<file path="src/rtl/alct_pkg.sv">
// Shared constants and FSM encoding for the chamber input stage.
// The mask length is derived from the chamber geometry and is not a free parameter.
package alct_pkg;

    localparam int NW    = 64;
    localparam int NL    = 6;
    localparam int MBITS = NW * NL;
    localparam int CW    = 9;

    localparam logic [CW-1:0] CNT_ZERO = 9'd0;
    localparam logic [CW-1:0] CNT_FULL = 9'd384;
    localparam logic [CW-1:0] CNT_OVR  = 9'd385;

    typedef enum logic [1:0] {
        ST_IDLE = 2'd0,
        ST_LOAD = 2'd1,
        ST_DONE = 2'd2
    } ld_state_t;

    // Counter step that parks at MBITS+1 so an overrun stays recognisable.
    function automatic logic [CW-1:0] cnt_inc(input logic [CW-1:0] c);
        logic [CW-1:0] r;
        if (c >= CNT_OVR) begin
            r = CNT_OVR;
        end else begin
            r = c + 9'd1;
        end
        return r;
    endfunction

endpackage

</file>
<file path="src/rtl/hcm_loader.sv">
// Serial mask loader: staging shift register, bit counter, IDLE/LOAD/DONE FSM and
// sticky error flag. commit_ok is high in the cycle a valid commit is accepted.
module hcm_loader
    import alct_pkg::*;
(
    input  logic             clk,
    input  logic             rst_n,
    input  logic             sdi,
    input  logic             shift,
    input  logic             commit,
    input  logic             err_clr,
    output logic [MBITS-1:0] staging,
    output logic             commit_ok,
    output logic             busy,
    output logic             err,
    output logic             sdo
);

    ld_state_t        state_r;
    ld_state_t        state_nxt_s;
    logic [CW-1:0]    count_r;
    logic [CW-1:0]    count_nxt_s;
    logic [CW-1:0]    count_inc_s;
    logic [MBITS-1:0] staging_r;
    logic [MBITS-1:0] staging_nxt_s;
    logic             err_r;
    logic             err_set_s;
    logic             commit_ok_s;

    // Next-state decode; a commit always wins over a shift in the same cycle.
    always_comb begin
        state_nxt_s   = state_r;
        count_nxt_s   = count_r;
        staging_nxt_s = staging_r;
        err_set_s     = 1'b0;
        commit_ok_s   = 1'b0;
        count_inc_s   = cnt_inc(count_r);
        if (commit) begin
            count_nxt_s = CNT_ZERO;
            state_nxt_s = ST_IDLE;
            case (state_r)
                ST_DONE: commit_ok_s = 1'b1;
                ST_IDLE: err_set_s   = 1'b1;
                ST_LOAD: err_set_s   = 1'b1;
                default: err_set_s   = 1'b1;
            endcase
        end else if (shift) begin
            staging_nxt_s = {sdi, staging_r[MBITS-1:1]};
            count_nxt_s   = count_inc_s;
            if (count_inc_s == CNT_FULL) begin
                state_nxt_s = ST_DONE;
            end else begin
                state_nxt_s = ST_LOAD;
            end
        end else begin
            state_nxt_s = state_r;
        end
    end

    // Loader state registers with synchronous active-low reset.
    always_ff @(posedge clk) begin
        if (!rst_n) begin
            state_r   <= ST_IDLE;
            count_r   <= CNT_ZERO;
            staging_r <= {MBITS{1'b1}};
            err_r     <= 1'b0;
        end else begin
            state_r   <= state_nxt_s;
            count_r   <= count_nxt_s;
            staging_r <= staging_nxt_s;
            if (err_set_s) begin
                err_r <= 1'b1;
            end else if (err_clr) begin
                err_r <= 1'b0;
            end else begin
                err_r <= err_r;
            end
        end
    end

    assign staging   = staging_r;
    assign commit_ok = commit_ok_s;
    assign busy      = (state_r != ST_IDLE);
    assign err       = err_r;
    assign sdo       = staging_r[0];

endmodule

</file>
<file path="src/rtl/hot_chan_mask.sv">
// Registers raw anode hits and gates each wire with its hot-channel mask bit.
// The active mask is replaced atomically from the loader's staging bus on commit.
module hot_chan_mask
    import alct_pkg::*;
(
    input  logic          clk,
    input  logic          rst_n,
    input  logic [NW-1:0] ly0,
    input  logic [NW-1:0] ly1,
    input  logic [NW-1:0] ly2,
    input  logic [NW-1:0] ly3,
    input  logic [NW-1:0] ly4,
    input  logic [NW-1:0] ly5,
    output logic [NW-1:0] lym0,
    output logic [NW-1:0] lym1,
    output logic [NW-1:0] lym2,
    output logic [NW-1:0] lym3,
    output logic [NW-1:0] lym4,
    output logic [NW-1:0] lym5,
    input  logic          mask_sdi,
    input  logic          mask_shift,
    input  logic          mask_commit,
    output logic          mask_sdo,
    output logic          mask_busy,
    output logic          mask_err,
    input  logic          err_clr
);

    logic [MBITS-1:0] staging_s;
    logic             commit_ok_s;
    logic [MBITS-1:0] active_r;
    logic [MBITS-1:0] lym_r;
    logic [MBITS-1:0] ly_s;

    assign ly_s = {ly5, ly4, ly3, ly2, ly1, ly0};

    hcm_loader u_loader (
        .clk       (clk),
        .rst_n     (rst_n),
        .sdi       (mask_sdi),
        .shift     (mask_shift),
        .commit    (mask_commit),
        .err_clr   (err_clr),
        .staging   (staging_s),
        .commit_ok (commit_ok_s),
        .busy      (mask_busy),
        .err       (mask_err),
        .sdo       (mask_sdo)
    );

    // Active mask and masked hit register; the new mask gates hits from the next edge.
    always_ff @(posedge clk) begin
        if (!rst_n) begin
            active_r <= {MBITS{1'b1}};
            lym_r    <= {MBITS{1'b0}};
        end else begin
            if (commit_ok_s) begin
                active_r <= staging_s;
            end else begin
                active_r <= active_r;
            end
            lym_r <= ly_s & active_r;
        end
    end

    assign lym0 = lym_r[0*NW +: NW];
    assign lym1 = lym_r[1*NW +: NW];
    assign lym2 = lym_r[2*NW +: NW];
    assign lym3 = lym_r[3*NW +: NW];
    assign lym4 = lym_r[4*NW +: NW];
    assign lym5 = lym_r[5*NW +: NW];

endmodule
</file>
<file path="config.mk">
export PLATFORM = ihp-sg13g2
export DESIGN_NAME = hot_chan_mask
export DESIGN_NICKNAME = d
export VERILOG_FILES = /design/src/rtl/alct_pkg.sv /design/src/rtl/hcm_loader.sv /design/src/rtl/hot_chan_mask.sv
export SDC_FILE = /design/constraint.sdc
export NUM_CORES = 2
export LEC_CHECK = 0
export ABC_CLOCK_PERIOD_IN_PS = 1050
export BUFFER_PORTS_ARGS = -buffer_cell sg13g2_buf_1
export CAP_MARGIN = 20
export CORE_ASPECT_RATIO = 1.2
export CORE_MARGIN = 20
export CORE_UTILIZATION = 38
export DETAILED_ROUTE_END_ITERATION = 10
export SLEW_MARGIN = 10
export SYNTH_ARGS = -nofsm -noshare
export SYNTH_HDL_FRONTEND = slang
export SYNTH_SLANG_ARGS = --single-unit
</file>
<file path="constraint.sdc">
create_clock -name clk -period 1.05 [get_ports clk]
set_clock_uncertainty 0.15 [all_clocks]
set_input_delay 0.1575 -clock clk [delete_from_list [all_inputs] [get_ports clk]]
set_output_delay 0.1575 -clock clk [all_outputs]
set_load 0.01 [all_outputs]
</file>
Word level (Yosys, flattened, before mapping)
Index checks and enable logic that the tools add are counted.
- flip-flop bits (word level): 1164
- latch bits: 0
- bits in writable memories: 0
- memory bits (read-only): 0
- input bits: 390
- memories: 0
- add/sub/neg operators: 1
- multiply operators: 0
- divide/modulo/power cells: 0
- magnitude comparators: 1
- equal/unequal tests: 2
- shift-type cells: 0
- mux-type cells: 8
- bitwise logic cells: 3
- reduce and logical (&&, ||, !) cells: 4
- operators with widths (operator ; number):
    384-bit AND ; 1
    9-bit by 1-bit adder with 9-bit output, second input constant ; 1
    9-bit == test, second input constant ; 1
    9-bit greater-or-equal comparator, second input constant ; 1
    9-bit 2-to-1 mux ; 1
    1-bit 2-to-1 mux ; 6
    2-bit nonzero test ; 2
    2-bit == test, second input constant ; 1
    2-bit 2-to-1 mux ; 1
    1-bit NOT ; 2
    2-bit AND reduction ; 1
    2-bit OR reduction ; 1

Logic depth before layout (Yosys ltp)
- word-level depth: 4
- mapped depth: 8
- depth with buffers taken out: 4

Cells and area by module
Synthesis repeated with hierarchy kept, for this count alone.
- cells, all modules: 4209
- area, all modules: 88199.8 um^2
- modules (own cells, without submodules) (module ; instances ; cells an instance ; area each (um^2)):
    hot_chan_mask ; 1 ; 2477 ; 56094.0
    hcm_loader ; 1 ; 1732 ; 32105.8

Worst setup path after synthesis
No wires, ideal clock.
- path kind: flip-flop to flip-flop
- start: register u_loader.count_r[1]
- end: register u_loader.count_r[7]
- library setup time: 0.125 ns
- data arrival time: 0.797 ns
- required time: 0.775 ns
- slack: -0.022 ns
- cell stages (with the launch flop): 8
- path buffers: 3
- cell sequence: dfrbpq_1 > buf_8 > and4_1 > buf_8 > and3_1 > buf_8 > nor2_1 > nor3_2
- longest elaborated chain between the ends: 2
- elaborated cells on any way between the ends: 3
- classes of those cells: 1 x add/sub; 1 x order compare; 1 x mux
- ends and longest elaborated chain (what ; RTL line ; source):
    start: declaration ; hcm_loader.sv:21 ; logic [CW-1:0] count_r;
    start signal: assignment ; hcm_loader.sv:69 ; count_r <= count_nxt_s;
    9-bit by 1-bit adder with 9-bit output or 9-bit greater-or-equal comparator (tied branches) ; alct_pkg.sv:26, alct_pkg.sv:23 ;
    9-bit 2-to-1 mux * ; alct_pkg.sv:23 ; if (c >= CNT_OVR) begin
Every way passes the cells marked *; elsewhere a longest branch is shown, timed or not.
A chain may end at the register's enable or synchronous reset.

Final worst setup path
- start: input port rst_n
- end: register lym_r[125]
- RTL lines (what ; RTL line ; source):
    start: declaration ; hot_chan_mask.sv:7 ; input logic rst_n,
    end signal: assignment ; hot_chan_mask.sv:55 ; lym_r <= {MBITS{1'b0}};
    end signal: assignment ; hot_chan_mask.sv:62 ; lym_r <= ly_s & active_r;
    end: declaration ; hot_chan_mask.sv:32 ; logic [MBITS-1:0] lym_r;
No word-level cell between the ends.

==> impl_metrics.env <==
export IMPL_end_kind="flip-flop"
export IMPL_place_gp_congestion=0.577
export IMPL_pre_cts_slack_ps=-527
export IMPL_drv_fanout=1
export IMPL_die_w_microns=485
export IMPL_drv_cap=0
export IMPL_wl_per_cell_microns=29.0
export IMPL_fmax_ghz=0.584
export IMPL_required_ps=1240
export IMPL_yosysMostFrequentCell="dfrbpq_1"
export IMPL_metal2_length_mm=125
export IMPL_rsz0062_at_grt="yes"
export IMPL_drt_total_wl_mm=222
export IMPL_top_usage_layer="Metal2"
export IMPL_r2r_setup_slack_ps=-340
export IMPL_gr_usage_metal3_pct=14.0
export IMPL_run_status="finished with violations"
export IMPL_synth_seq_area_share_pct=63.0
export IMPL_critical_path_class="in -> reg"
export IMPL_grt_pass1_vias=40100
export IMPL_viasPerCell=5.24
export IMPL_setup_viol=1024
export IMPL_final_area_sq_um=135000
export IMPL_grt_usage_pct=9.12
export IMPL_die_area_sq_um=279000
export IMPL_drcViolationCount=0
export IMPL_p_leak_nw=7770
export IMPL_start_util_pct=38.4
export IMPL_synth_avg_cell_area_sq_um=21.5
export IMPL_worstPathMaxFanout=8
export IMPL_synth_top_area_share_pct=63.0
export IMPL_grt_max_degree=17
export IMPL_layout_setup_ws_ps=-662
export IMPL_fin_crit_ps=1710
export IMPL_synth_area_leaders="dfrbpq_1, nand3_1, nand2_1"
export IMPL_metal2_usage_pct=23.1
export IMPL_arrival_ps=1900
export IMPL_numCtsBuffers=195
export IMPL_rows=140
export IMPL_io_pins=777
export IMPL_portBuffers=776
export IMPL_critPathLaunchType="primary input"
export IMPL_num_nets_final=8011
export IMPL_hp_class="reg -> reg"
export IMPL_drive_above_1_share_pct=21.0
export IMPL_synth_area_leader_cell="dfrbpq_1"
export IMPL_crit_path_top_delay_cell="dlygate4sd3_1"
export IMPL_yosys_warnings=1
export IMPL_metal3_length_mm=89.3
export IMPL_crit_chain="buf_1 -> buf_8 -> buf_4 -> dlygate4sd3_1 -> buf_2 -> buf_8 -> and3_1 -> dlygate4sd3_1"
export IMPL_yosys_top_cells_count="dfrbpq_1, nand2_1, nand3_1"
export IMPL_p_per_area_nw_per_um2=809
export IMPL_antenna_found_initial=0
export IMPL_dp_hpwl_mm=136
export IMPL_grt_overflow=0
export IMPL_place_area_sq_um=105000
export IMPL_cp_top_family="buffers and inverters"
export IMPL_cts_sinks=1164
export IMPL_clock_path_buffers=4
export IMPL_path_buf_inv=7
export IMPL_fin_util_pct=57.3
export IMPL_period_share_pct=163
export IMPL_drt_initial_drc_count=2178
export IMPL_slowest_delay_ps=550
export IMPL_grt_util_metal4_pct=0.287
export IMPL_synthCells=4216
export IMPL_die_y_microns=575
export IMPL_area_growth_pct=49.2
export IMPL_timing_final_max_slew_violations=0
export IMPL_drt_pass1_iterations=5
export IMPL_violations="fanout limit, setup timing"
export IMPL_ys_flop_type="dfrbpq_1"
export IMPL_worst_pin_slew_ps=289
export IMPL_slew_headroom_pct=88.5
export IMPL_netlist_area_sq_um=90500
export IMPL_wl_metal4_mm=7.61
export IMPL_clockRootBuffer="buf_16"
export IMPL_fin_total_pwr_mw=109
export IMPL_clkLatencyLatePin_ps=470
export IMPL_synth_distinct_cells=33
export IMPL_nWellTaps=0
export IMPL_h_tree_depth=5
export IMPL_ys_seq_elements=1164
export IMPL_num_vias=40000
export IMPL_num_fill_cells=11100
export IMPL_ant_nets=0
export IMPL_insertedDiodeCount=0
export IMPL_grt_pass1_wl_mm=301
export IMPL_peakVddDrop_uv=73500
export IMPL_path_clk_slew_ps=30
export IMPL_finalHoldViolCount=0
export IMPL_core_sq_um=235000
export IMPL_cts_tree="built"
-- placed cells by master, fill, tap and decap left out, types with 2 or more instances in the layout --
cell,count
a21oi_2,2
a22oi_1,2
and2_1,8
and3_1,385
buf_1,832
buf_16,344
buf_2,275
buf_4,77
buf_8,172
dfrbpq_1,1124
dfrbpq_2,40
dlygate4sd3_1,863
inv_1,4
nand2_1,858
nand2_2,686
nand2b_1,2
nand3_1,770
nor2_1,5
nor2_2,2
nor3_1,2
o21ai_1,2
tiehi,1164
xnor2_1,4
-- final cells by class --
cell class / count / area (sq um) / area share (%)
inverter: 4 / 27.2 / 0.0202
timing repair buffer: 2353 / 33900 / 25.1
clock buffer: 210 / 9500 / 7.04
multi-input combinational: 2739 / 26000 / 19.3
sequential: 1164 / 57100 / 42.3
tie: 1164 / 8450 / 6.26
clock inverter: 1 / 5.44 / 0.00403
-- timing repair --
action	CTS	global route
hold buffers	690	176
hold endpoints to repair	415	270
endpoints found under the setup margin	771	887
setup buffers	27	80
pin swaps	7	123
resized for setup	69	581
-- registers in the layout, indices dropped and copies added (netlist names) --
register / flops
active_r: 384
lym_r: 384
u_loader.count_r: 9
u_loader.err: 1
u_loader.staging: 384
u_loader.state_r: 2
-- per-layer routing --
metal   share of wire, %  vias up
Metal4               3.4        2
Metal1                 -    20600
Metal2                56    18500
Metal3                40      906
Metal5           0.00045        -
-- where the power goes --
part | switching, mW | internal [mW]
sequential | 0.758 | 58.3
combinational | 2.98 | 3.74
clock | 14.4 | 29.0
-- final timing paths --
path	start	end	depth (start not counted)
worst min register to register	active_r[380]	lym_r[380]	1
worst min-delay path	active_r[380]	lym_r[380]	1
worst max-delay path	rst_n	lym_r[125]	8
worst max register to register	u_loader.state_r[1]	active_r[159]	11
-- logic make-up (layout without fill, tap and decap cells) --
family,count (synthesis),in the layout,share of synthesized area [%]
DFF,1164,1164,63.0
xor gates and xnor gates,5,5,0.0802
other,1,1164,0.00802
and+or+nand+nor,2726,2726,28.2
buffers and inverters,312,2568,8.58
AOI/OAI and AO/OA,8,8,0.102
-- per-stage QoR --
stage	std cells	hold WS (ps)	TNS, ps
2_1_floorplan	5379	103	-1.99
3_3_place_gp	6458	116	-229180
3_5_place_dp	6470	117	-275170
4_1_cts	7397	-29.6	-142570
5_1_grt	7635	-11.9	-238290
6_report	7635	122	-227870
Power figures use the tool's default switching activity.
